[config.mk]
export PLATFORM = ihp-sg13g2
export DESIGN_NAME = host_cmd_parser
export DESIGN_NICKNAME = d
export VERILOG_FILES = /design/src/rtl/host_cmd_parser.sv
export SDC_FILE = /design/constraint.sdc
export NUM_CORES = 1
export LEC_CHECK = 0
export ABC_CLOCK_PERIOD_IN_PS = 1300
export BUFFER_PORTS_ARGS = -buffer_cell sg13g2_buf_2
export CORE_ASPECT_RATIO = 0.5
export CORE_UTILIZATION = 52
export DETAILED_ROUTE_END_ITERATION = 8
export PLACE_DENSITY = 0.89
export SLEW_MARGIN = 5
export SYNTH_ARGS = -nofsm -noshare
export SYNTH_HDL_FRONTEND = slang
export SYNTH_SLANG_ARGS = --single-unit
[constraint.sdc]
create_clock -name clk -period 1.3 [get_ports clk]
set_input_delay 0.13 -clock clk [delete_from_list [all_inputs] [get_ports clk]]
set_output_delay 0.13 -clock clk [all_outputs]
set_load 0.1 [all_outputs]
[src/rtl/host_cmd_parser.sv]
// host_cmd_parser: byte-level parser for host command frames (HDR, CMD, PARAM, SUM)
// on the camera-control UART receive path. Validated frames update the zoom/focus/
// iris/preset/defog command levels and fire a stretched flag_data_recieve strobe;
// corrupt, unknown or timed-out frames pulse frame_err.
// Ports:
//   clk, rst (async, active-low)
//   rx_data[7:0], rx_valid          : received byte and its one-cycle strobe
//   flag_data_recieve               : new-command strobe, PULSE_LEN cycles high
//   video_switch_enable, big_to_small_flag           : zoom
//   foc_enable, foc_dir, foc_step[3:0]               : focus
//   Iris_enable, Iris_dir, Iris_step[4:0]            : iris
//   pre_view_enable, pre_view[7:0]                   : preset view
//   touwu                                            : defog state
//   frame_err                       : one-cycle pulse on a discarded frame
module host_cmd_parser #(
  parameter logic [7:0]  HDR       = 8'hAA,
  parameter logic [15:0] TIMEOUT   = 16'd50000,
  parameter logic [7:0]  PULSE_LEN = 8'd32
) (
  input  logic       clk,
  input  logic       rst,
  input  logic [7:0] rx_data,
  input  logic       rx_valid,
  output logic       flag_data_recieve,
  output logic       video_switch_enable,
  output logic       big_to_small_flag,
  output logic       foc_enable,
  output logic       foc_dir,
  output logic [3:0] foc_step,
  output logic       Iris_enable,
  output logic       Iris_dir,
  output logic [4:0] Iris_step,
  output logic       pre_view_enable,
  output logic [7:0] pre_view,
  output logic       touwu,
  output logic       frame_err
);

  localparam int unsigned BYTE_W = 8;
  localparam int unsigned TMO_W  = 16;

  typedef enum logic [1:0] {
    HUNT      = 2'd0,
    GET_CMD   = 2'd1,
    GET_PARAM = 2'd2,
    GET_SUM   = 2'd3
  } state_t;

  state_t            state_q, state_d;
  logic [BYTE_W-1:0] cmd_q, cmd_d;
  logic [BYTE_W-1:0] param_q, param_d;
  logic [BYTE_W-1:0] sum_q, sum_d;
  logic [TMO_W-1:0]  tmo_q, tmo_d;
  logic [BYTE_W-1:0] pulse_q;
  logic              commit_c;
  logic              err_c;
  logic              known_c;

  // Parser state register
  always_ff @(posedge clk or negedge rst) begin
    if (!rst) begin
      state_q <= HUNT;
      cmd_q   <= '0;
      param_q <= '0;
      sum_q   <= '0;
      tmo_q   <= '0;
    end else begin
      state_q <= state_d;
      cmd_q   <= cmd_d;
      param_q <= param_d;
      sum_q   <= sum_d;
      tmo_q   <= tmo_d;
    end
  end

  // Next-state: byte sequencing, running XOR, inter-byte timeout
  always_comb begin
    state_d  = state_q;
    cmd_d    = cmd_q;
    param_d  = param_q;
    sum_d    = sum_q;
    tmo_d    = tmo_q;
    commit_c = 1'b0;
    err_c    = 1'b0;
    known_c  = (cmd_q >= 8'd1) && (cmd_q <= 8'd5);

    if (rx_valid) begin
      // A byte always beats a timeout on the same cycle
      tmo_d = '0;
      case (state_q)
        HUNT: begin
          if (rx_data == HDR) begin
            state_d = GET_CMD;
            sum_d   = HDR;
          end
        end
        GET_CMD: begin
          cmd_d   = rx_data;
          sum_d   = sum_q ^ rx_data;
          state_d = GET_PARAM;
        end
        GET_PARAM: begin
          param_d = rx_data;
          sum_d   = sum_q ^ rx_data;
          state_d = GET_SUM;
        end
        GET_SUM: begin
          if ((rx_data == sum_q) && known_c) begin
            commit_c = 1'b1;
          end else begin
            err_c = 1'b1;
          end
          state_d = HUNT;
        end
        default: state_d = HUNT;
      endcase
    end else if (state_q != HUNT) begin
      if (tmo_q == TIMEOUT - 16'd1) begin
        tmo_d   = '0;
        state_d = HUNT;
        err_c   = 1'b1;
      end else begin
        tmo_d = tmo_q + 16'd1;
      end
    end
  end

  // Command outputs, pulse stretcher and error strobe
  always_ff @(posedge clk or negedge rst) begin
    if (!rst) begin
      flag_data_recieve   <= 1'b0;
      pulse_q             <= '0;
      video_switch_enable <= 1'b0;
      big_to_small_flag   <= 1'b0;
      foc_enable          <= 1'b0;
      foc_dir             <= 1'b0;
      foc_step            <= '0;
      Iris_enable         <= 1'b0;
      Iris_dir            <= 1'b0;
      Iris_step           <= '0;
      pre_view_enable     <= 1'b0;
      pre_view            <= '0;
      touwu               <= 1'b0;
      frame_err           <= 1'b0;
    end else begin
      frame_err <= err_c;
      if (commit_c) begin
        // Flag stays high this edge plus PULSE_LEN-1 further edges
        flag_data_recieve   <= 1'b1;
        pulse_q             <= PULSE_LEN - 8'd1;
        video_switch_enable <= 1'b0;
        foc_enable          <= 1'b0;
        Iris_enable         <= 1'b0;
        pre_view_enable     <= 1'b0;
        case (cmd_q)
          8'd1: begin
            video_switch_enable <= 1'b1;
            big_to_small_flag   <= param_q[0];
          end
          8'd2: begin
            foc_enable <= 1'b1;
            foc_dir    <= param_q[7];
            foc_step   <= param_q[3:0];
          end
          8'd3: begin
            pre_view_enable <= 1'b1;
            pre_view        <= param_q;
          end
          8'd4: begin
            Iris_enable <= 1'b1;
            Iris_dir    <= param_q[7];
            Iris_step   <= param_q[4:0];
          end
          default: touwu <= param_q[0];
        endcase
      end else if (pulse_q != '0) begin
        pulse_q <= pulse_q - 8'd1;
      end else begin
        flag_data_recieve <= 1'b0;
      end
    end
  end

endmodule

==> results of run 1 <==
-- placed cells by master (no fill, tap or decap), drive strengths merged --
cell type and n:
xor2 12, nand2 23, nand4 15, mux2 36
nand3b 3, nor3 10, a22oi 2, inv 16
dfrbpq 77, or4 6, xnor2 8, nand2b 4
or3 3, nor2 20, or2 5, nor4 5
a221oi 1, and3 1, o21ai 26, nand3 7
buf 137, and2 2, a21oi 22, a21o 7
-- logic make-up after synthesis --
| kind of cell | share of synthesized area (%) |
|---|---|
| flip-flops | 58.70 |
| multiplexers | 10.19 |
| AO/OA/AOI/OAI | 8.723 |
| AND/OR/NAND/NOR | 15.39 |
| buffers and inverters | 2.485 |
| XOR/XNOR | 4.517 |
-- cell type report --
class	instances	area [sq um]
Multi-Input combinational cell	218	2518
Fill cell	437	3690
Sequential cell	77	3774
Clock buffer	17	749.3
Clock inverter	3	16.33
Inverter	13	70.76
Timing Repair Buffer	120	1047
-- layer usage --
| layer | up-vias | track usage [%] | routed length [um] |
|---|---|---|---|
| Metal5 | - | 0 | 17 |
| Metal4 | 3 | 1.127 | 1525 |
| Metal3 | 205 | 10.95 | 5114 |
| Metal2 | 1535 | 23.68 | 7427 |
| Metal1 | 1451 | - | - |
-- cell usage after synthesis --
library cell  instances
and2_1                2
buf_2                 1
inv_1                13
buf_4                 2
or4_1                 6
dfrbpq_1             77
nor4_1                3
or2_1                 5
nand3_1               7
nand3b_1              3
nor3_1                9
and3_1                1
a221oi_1              1
xor2_1               12
a22oi_1               2
nand4_1              15
xnor2_1               8
nor2_1               20
a21o_1                7
nand2b_1              4
mux2_2                1
nor4_2                2
o21ai_1              26
nand2_1              23
mux2_1               35
nor3_2                1
a21oi_1              22
buf_1                 7
or3_1                 3
-- per-stage QoR --
step                      instances  instance area [sq um]
after global placement          410                   7181
after global routing            448                   8176
after detailed placement        410                   7181
final                           448                   8176
after floorplan                 318                   6441
after CTS                       436                   8009
-- timing repair --
action,in CTS,in global routing
cloned,0,0
setup endpoints to repair,25,44
hold buffers,0,0
pin swaps,1,6
setup buffers,6,13
gates resized for setup,4,15
-- power groups by stage --
| stage | clock [uW] | combinational [uW] | sequential (uW) |
|---|---|---|---|
| after CTS | 2640 | 1130 | 4060 |
| final | 2630 | 1190 | 4080 |
| after global routing | 2750 | 1310 | 4110 |
| after global placement | 0 | 1010 | 4050 |
| after detailed placement | 0 | 1080 | 4080 |
| after floorplan | 0 | 681 | 4050 |
-- final timing paths --
check	endpoint	slack [ns]	depth (start not counted)
min	sum_q[7]	0.08	3
max	touwu	-0.19	8
max in group asynchronous	pre_view_enable	0.70	3
max reg2reg	touwu	-0.19	8
min in group asynchronous	cmd_q[7]	0.09	1
min reg2reg	flag_data_recieve	0.31	2
-- sequential cells by signal (all words and copies together), names as in the netlist, 4 cells and up --
name,count
cmd_q,8
param_q,8
tmo_q,16
Iris_step,5
pulse_q,8
sum_q,8
foc_step,4
pre_view,8
-- critical path, cell delays in order, from the launching register on --
cell,delay [ns]
dfrbpq_1,0.18
or4_1,0.21
or4_1,0.21
buf_1,0.10
or4_1,0.23
buf_1,0.12
buf_8,0.09
a21oi_2,0.06
mux2_1,0.17
==> results.tsv, run 1 <==
stage	metric	value	unit
run_status	status	finished, violations left	
run_status	violations	fanout limit, setup timing	
clock_network	insertion_delay	0.29	ns
route	post_drt_wl_per_cell	31.44	um
final_layout	num_antenna_cells	0	
power	peakVddDrop	0.01469	V
clock_network	h-tree-depth	4	
power	seqPwrFrac	51.6	%
sta	clock_skew	0.005597	ns
final_layout	drive_gt1_share	18.08	%
floorplan	rows	20	
place	dp_slack	-0.06389	ns
yosys	ys_ff_latch	77	
power	switchingPower	1703	uW
route	wl	14.09	mm
worst_setup_path	critPathLaunchType	flop	
route	via_per_inst	7.129	
route	route.detailed.drc	0	
clock_network	clockBufferDepth	2	
power	power.total	7906	uW
yosys	ys_warn_count	1	
worst_setup_path	path_class	reg -> reg	
route	first_iter_violations	209	
grt	grt.total_usage	8.480	%
floorplan	die-height	113.6	um
clock_network	cts_tree	built	
clock_network	numCtsBuffers	17	
sta	period_minus_slack	1.493	ns
power	switching_share	21.53	%
floorplan	io_pins	38	
power	p_leak	0.3125	uW
grt	overflow	0	
yosys	ys_seq_area_share	58.70	%
place	dpl.hpwl	8.965	mm
sta	rsz0062_at_grt	true	
yosys	syn_nets	329	
worst_setup_path	worstSetupStartpoint	cmd_q[3]	
hold_path	hold_path.class	in -> reg	
sta	slew_headroom	88.86	%
sta	fanout_violations	1	
floorplan	die_area	21840	sq um
clock_network	root_buffer	buf_8	
sta	worst_pin_slew	0.2794	ns
worst_setup_path	worstPathMaxFanout	3	
yosys	synth_top_cells_by_area	dfrbpq_1 59%, mux2_1 9.9%, o21ai_1 3.7%, a21oi_1 3.1%, xor2_1 2.7%	
worst_setup_path	r2r_start	cmd_q[3]	
clock_network	cts_num_sinks	77	
sta	hold_ws	0.08300	ns
worst_setup_path	end_kind	flop	
route	via_count	3194	
yosys	synth_top_area_share	58.70	%
sta	finalCritPeriodShare	114.8	%
floorplan	start_util	54.16	%
yosys	synth_cells	318	
sta	finalHoldViolations	0	
power	power_density	967.1	nW/um^2
route	antenna_left	0	
hold_path	min_from	rx_valid	
final_layout	num-nets-final	458	
yosys	synth_area_leader_cell	dfrbpq_1	
yosys	synth_area_per_cell	20.21	sq um
place	routabilityCongestion	0.4355	
sta	finalSetupTns	-4.683	ns
floorplan	nWellTaps	0	
power	combPwrFrac	15.1	%
sta	finalSetupViolCount	31	
sta	fin_ws	-0.1928	ns
final_layout	syn2layout_area_growth	27.22	%
yosys	ys_types	29	
grt	grt_first_pass_wirelength	20.62	mm
power	p_clk_share	33.3	%
grt	grt_max_degree	17	
route	drt_pass1_iterations	4	
grt	antenna_found_initial	0	
place	portBuffers	37	
power	p_int	6204	uW
grt	grt_pass1_vias	3020	
floorplan	fp.coreArea	11870	sq um
floorplan	fp.dieW	192.2	um
worst_setup_path	cp.required	1.47	ns
final_layout	post-route-util	68.90	%
sta	max_freq	669.9	MHz
yosys	synth_area	6427	sq um
worst_setup_path	arrival	1.66	ns
sta	slew_viol_final	0	
clock_network	clk_pin_slew	0.03	ns
flow_run	drv_cap	0	
(Power assumes the default switching activity.)
==> run 2: changes to the inputs <==
Settings changed: HOLD_SLACK_MARGIN set to 0.02, RECOVER_POWER set to 50.
==> results.tsv, run 2 (same netlist as run 1, synthesis figures left out) <==
stage	metric	value	unit
final_layout	post-route-util	68.87	%
floorplan	die_area	21840	sq um
route	via_per_inst	7.181	
power	switching_share	21.60	%
place	portBuffers	37	
clock_network	insertion_delay	0.30	ns
clock_network	h-tree-depth	4	
power	power_density	968.4	nW/um^2
route	antenna_left	0	
worst_setup_path	r2r_start	cmd_q[7]	
floorplan	start_util	54.16	%
final_layout	final_common_cell	dfrbpq_1	
worst_setup_path	cp.required	1.48	ns
flow_run	drv_cap	0	
route	drt_pass1_iterations	4	
final_layout	num_antenna_cells	0	
place	routabilityCongestion	0.4355	
route	wl	14.17	mm
final_layout	num-nets-final	458	
worst_setup_path	r2r_cells	8	
worst_setup_path	cpMaxStageDelayCell	or4_1	
worst_setup_path	path_cells	or4_1 > or4_1 > buf_1 > or4_1 > buf_1 > buf_8 > a21oi_2 > mux2_1	
sta	clock_skew	0.01790	ns
power	p_leak	0.3123	uW
run_status	violations	fanout limit, setup timing	
worst_setup_path	cpLargestDelayFamily	simple AND/OR/NAND/NOR gates	
final_layout	largest_register_ffs	16	
floorplan	fp.dieW	192.2	um
worst_setup_path	worstPathMaxFanout	3	
floorplan	nWellTaps	0	
route	post_drt_wl_per_cell	31.62	um
place	dp_cells	410	
clock_network	cts_tree	built	
clock_network	cts_num_sinks	77	
floorplan	die-height	113.6	um
sta	period_minus_slack	1.489	ns
grt	grt_pass1_vias	3020	
final_layout	num-fill-cells	438	
clock_network	root_buffer	buf_8	
final_layout	drive_gt1_share	17.63	%
clock_network	numCtsBuffers	17	
floorplan	fp.coreArea	11870	sq um
worst_setup_path	r2r-end	touwu	
grt	grt_max_degree	17	
clock_network	clockBufferDepth	2	
worst_setup_path	arrival	1.67	ns
worst_setup_path	crit_top_cell	or4_1	
grt	overflow	0	
route	route.detailed.drc	0	
route	wl_metal4	1.516	mm
place	dpl.hpwl	8.965	mm
grt	antenna_found_initial	0	
route	wl_metal2	7.518	mm
floorplan	rows	20	
power	seqPwrFrac	51.5	%
worst_setup_path	critPathBufInv	3	
sta	rsz0062_at_grt	true	
power	switchingPower	1709	uW
final_layout	final_cell_mix	76 x dfrbpq_1, 66 x buf_1, 47 x buf_2	
sta	max_freq	671.5	MHz
sta	finalHoldViolations	0	
final_layout	fin_cells	448	
worst_setup_path	worstSetupEndpoint	touwu	
worst_setup_path	worstSetupStartpoint	cmd_q[7]	
grt	grt_first_pass_wirelength	20.62	mm
route	first_iter_violations	215	
final_layout	syn2layout_area_growth	27.16	%
sta	fanout_violations	1	
power	peakVddDrop	0.01476	V
route	wl_metal3	5.111	mm
sta	finalCritPeriodShare	114.6	%
hold_path	hold_path.class	in -> reg	
sta	fin_ws	-0.1892	ns
clock_network	clk_pin_slew	0.03	ns
sta	finalSetupViolCount	31	
grt	grt.total_usage	8.480	%
power	combPwrFrac	15.1	%
floorplan	io_pins	38	
final_layout	largest_register	tmo_q	
worst_setup_path	critPathMaxStageDelay	0.23	ns
worst_setup_path	critPathLaunchType	flop	
worst_setup_path	path_class	reg -> reg	
power	p_clk_share	33.4	%
worst_setup_path	ff2ff_setup_slack	-0.19	ns
sta	slew_viol_final	0	
power	p_int	6204	uW
sta	worst_pin_slew	0.2815	ns
worst_setup_path	cp_num_cells	8	
worst_setup_path	end_kind	flop	
run_status	status	finished, violations left	
sta	slew_headroom	88.77	%
route	via_count	3217	
place	dp_slack	-0.06389	ns
[run 2: cell types whose count changed in the layout (fill, tap and decap cells not counted)]
cell / previous run / this run
buf_1: 64 / 66
buf_2: 49 / 47
[run 2: routing by layer]
layer / GRT usage, % / vias up / share of wire [%]
Metal1: - / 1448 / -
Metal2: 23.68 / 1555 / 53
Metal4: 1.127 / 2 / 11
Metal5: 0 / - / 0.13
Metal3: 10.95 / 212 / 36
[run 2: worst reg2reg max path, stage by stage (launching register included)]
cell	delay (ns)
dfrbpq_1	0.17
or4_1	0.21
or4_1	0.21
buf_1	0.11
or4_1	0.23
buf_1	0.12
buf_8	0.09
a21oi_2	0.06
mux2_1	0.17
[run 2: worst min path at each step]
stage | from | to | slack, ns | cells past startpoint
global route | rx_valid | sum_q[7] | 0.06 | 3
CTS | rst | cmd_q[7] | 0.07 | 1
detailed placement | sum_q[4] | sum_q[4] | 0.30 | 1
finish | rx_valid | sum_q[7] | 0.07 | 3
global placement | flag_data_recieve | flag_data_recieve | 0.29 | 2
floorplan | rst | Iris_dir | 0.23 | 0
[run 2: repair_timing]
| item | CTS | global route |
|---|---|---|
| gates cloned | 0 | 0 |
| setup endpoints to repair | 25 | 44 |
| pin swaps | 1 | 6 |
| hold buffers | 0 | 0 |
| setup buffers | 6 | 13 |
| resized for setup | 4 | 15 |
[run 2: power groups by stage]
stage | registers, uW | clock network (uW) | logic [uW]
after floorplan | 4050 | 0 | 681
after global placement | 4050 | 0 | 1010
after detailed placement | 4080 | 0 | 1080
after CTS | 4060 | 2640 | 1130
after global routing | 4110 | 2750 | 1310
final | 4080 | 2640 | 1200
[run 2: layout make-up]
class | instances | area (sq um) | share of cell area [%]
inverter | 13 | 70.76 | 0.8659
timing repair buffer | 120 | 1043 | 12.77
multi-input combinational | 218 | 2518 | 30.82
clock buffer | 17 | 749.3 | 9.170
clock inverter | 3 | 16.33 | 0.1998
sequential | 77 | 3774 | 46.18
[run 2: through the flow]
stage / hold slack [ns] / instance area [sq um] / setup TNS [ns] / power [uW]
global placement: 0.2897 / 7181 / -0.05241 / 5055
floorplan: 0.2256 / 6441 / -0.8219 / 4727
finish: 0.07403 / 8172 / -4.691 / 7913
detailed placement: 0.2983 / 7181 / -0.7077 / 5155
CTS: 0.06567 / 8009 / -1.614 / 7823
global route: 0.05593 / 8172 / -6.926 / 8166
==> run 3: changes to the inputs <==
Settings changed: CORE_UTILIZATION 52 to 45, PLACE_DENSITY 0.89 to 0.8, SKIP_LAST_GASP set to 1.
==> results.tsv, run 3 (same netlist as run 1, synthesis figures left out) <==
stage	metric	value	unit
sta	fanout_violations	1	
sta	finalCritPeriodShare	105.3	%
floorplan	fp.dieW	204.0	um
worst_setup_path	ff2ff_setup_slack	-0.07	ns
route	post_drt_wl_per_cell	25.99	um
clock_network	cts_num_sinks	77	
final_layout	final_cell_mix	74 x dfrbpq_1, 62 x buf_1, 42 x buf_2	
grt	grt_max_degree	17	
final_layout	final_common_cell	dfrbpq_1	
floorplan	die-height	119.5	um
floorplan	nWellTaps	0	
grt	grt_pass1_vias	2811	
grt	overflow	0	
power	p_leak	0.3949	uW
sta	max_freq	730.2	MHz
worst_setup_path	r2r_start	cmd_q[7]	
hold_path	hold_path.class	in -> reg	
route	wl	11.39	mm
clock_network	cts_tree	built	
route	via_count	2758	
route	first_iter_violations	113	
floorplan	start_util	48.05	%
hold_path	hold_end	tmo_q[13]	
final_layout	syn2layout_area_growth	25.72	%
sta	period_minus_slack	1.370	ns
run_status	violations	fanout limit, setup timing	
worst_setup_path	worstPathMaxFanout	7	
clock_network	clockBufferDepth	2	
clock_network	root_buffer	buf_8	
worst_setup_path	crit_top_cell	or4_1	
clock_network	clk_pin_slew	0.03	ns
clock_network	insertion_delay	0.29	ns
sta	worst_pin_slew	0.2443	ns
route	antenna_left	0	
sta	rsz0062_at_grt	true	
sta	finalHoldViolations	0	
worst_setup_path	r2r_cells	7	
place	dpl.hpwl	8.169	mm
worst_setup_path	critPathMaxStageDelay	0.23	ns
route	wl_metal3	4.781	mm
route	highest_layer	Metal4	
route	route.detailed.drc	0	
worst_setup_path	r2r-end	Iris_step[1]	
worst_setup_path	end_kind	flop	
sta	finalSetupViolCount	22	
grt	grt.total_usage	6.570	%
route	wl_metal4	231	um
run_status	status	finished, violations left	
worst_setup_path	cp_num_cells	7	
floorplan	io_pins	38	
floorplan	die_area	24380	sq um
flow_run	drv_cap	0	
final_layout	largest_register	tmo_q	
final_layout	num_antenna_cells	0	
worst_setup_path	cp.required	1.47	ns
worst_setup_path	critPathLaunchType	flop	
floorplan	rows	21	
sta	slew_viol_final	0	
final_layout	fin_cells	438	
hold_path	min_from	rx_valid	
worst_setup_path	cpLargestDelayFamily	simple AND/OR/NAND/NOR gates	
route	via_per_inst	6.297	
final_layout	drive_gt1_share	17.35	%
place	portBuffers	37	
place	dp_cells	409	
grt	antenna_found_initial	0	
worst_setup_path	worstSetupStartpoint	cmd_q[7]	
route	drt_pass1_iterations	4	
hold_path	hold_depth	3	
worst_setup_path	arrival	1.54	ns
sta	slew_headroom	90.26	%
clock_network	numCtsBuffers	17	
sta	hold_ws	0.1248	ns
power	power_density	960.6	nW/um^2
power	peakVddDrop	0.006955	V
sta	clock_skew	0.003627	ns
sta	fin_ws	-0.06954	ns
worst_setup_path	path_class	reg -> reg	
floorplan	fp.coreArea	13370	sq um
final_layout	largest_register_ffs	16	
clock_network	h-tree-depth	4	
grt	grt_first_pass_wirelength	18.12	mm
worst_setup_path	critPathBufInv	2	
worst_setup_path	cpMaxStageDelayCell	or4_1	
final_layout	num-nets-final	448	
power	power.total	7761	uW
clock_network	cts_hold_buf	0	
place	routabilityCongestion	0.4361	
worst_setup_path	path_cells	or4_1 > or4_1 > nor4_2 > buf_1 > nand4_1 > buf_4 > mux2_1	
route	wl_metal2	6.373	mm
==> run 3: timing repair <==
action                     4_1_cts  5_1_grt
pin swaps                        4        7
resized for setup                1       12
setup buffers                    6        3
setup endpoints to repair       10       42
==> run 3: per-stage QoR <==
stage | util (%) | cell area, sq um | TNS, ns | setup slack (ns)
4_1_cts | 59.95 | 8018 | -0.9683 | -0.06689
6_report | 60.41 | 8080 | -1.097 | -0.06954
3_3_place_gp | 53.82 | 7198 | -0.008149 | -0.002136
5_1_grt | 60.41 | 8080 | -2.775 | -0.1460
3_5_place_dp | 53.82 | 7198 | -0.5379 | -0.07872
2_1_floorplan | - | 6441 | -0.8219 | -0.04794
==> run 3: report_power, final <==
part           internal (uW)  total (uW)  switching (uW)
clock                   1840        2590             749
sequential              3830        4070             236
combinational            519        1100             579
total                   6200        7760            1560
==> run 3: worst max-delay path by stage <==
| stage | slack [ns] | end |
|---|---|---|
| 6_report | -0.07 | Iris_step[1] |
| 5_1_grt | -0.15 | Iris_step[1] |
| 4_1_cts | -0.07 | pre_view[5] |
| 3_5_place_dp | -0.08 | pre_view[3] |
| 3_3_place_gp | -0.002 | pre_view[6] |
| 2_1_floorplan | -0.05 | pre_view[0] |
==> run 3: layout make-up <==
cell class,instances,area (sq um)
Multi-Input combinational cell,218,2529
Clock inverter,3,16.33
Clock buffer,17,749.3
Timing Repair Buffer,110,936.2
Inverter,13,70.76
Fill cell,630,5294
Sequential cell,77,3778
==> run 3: tightest hold or removal path: cells and delay by family <==
kind | cells | cell delay (ns)
AND/OR/NAND/NOR | 1 | 0.06
buffers and inverters | 2 | 0.20
==> run 3: routing by layer <==
metal	up-vias	global-route usage, %
Metal2	1267	17.73
Metal5	-	0
Metal3	53	9.633
Metal1	1438	-
Metal4	0	0
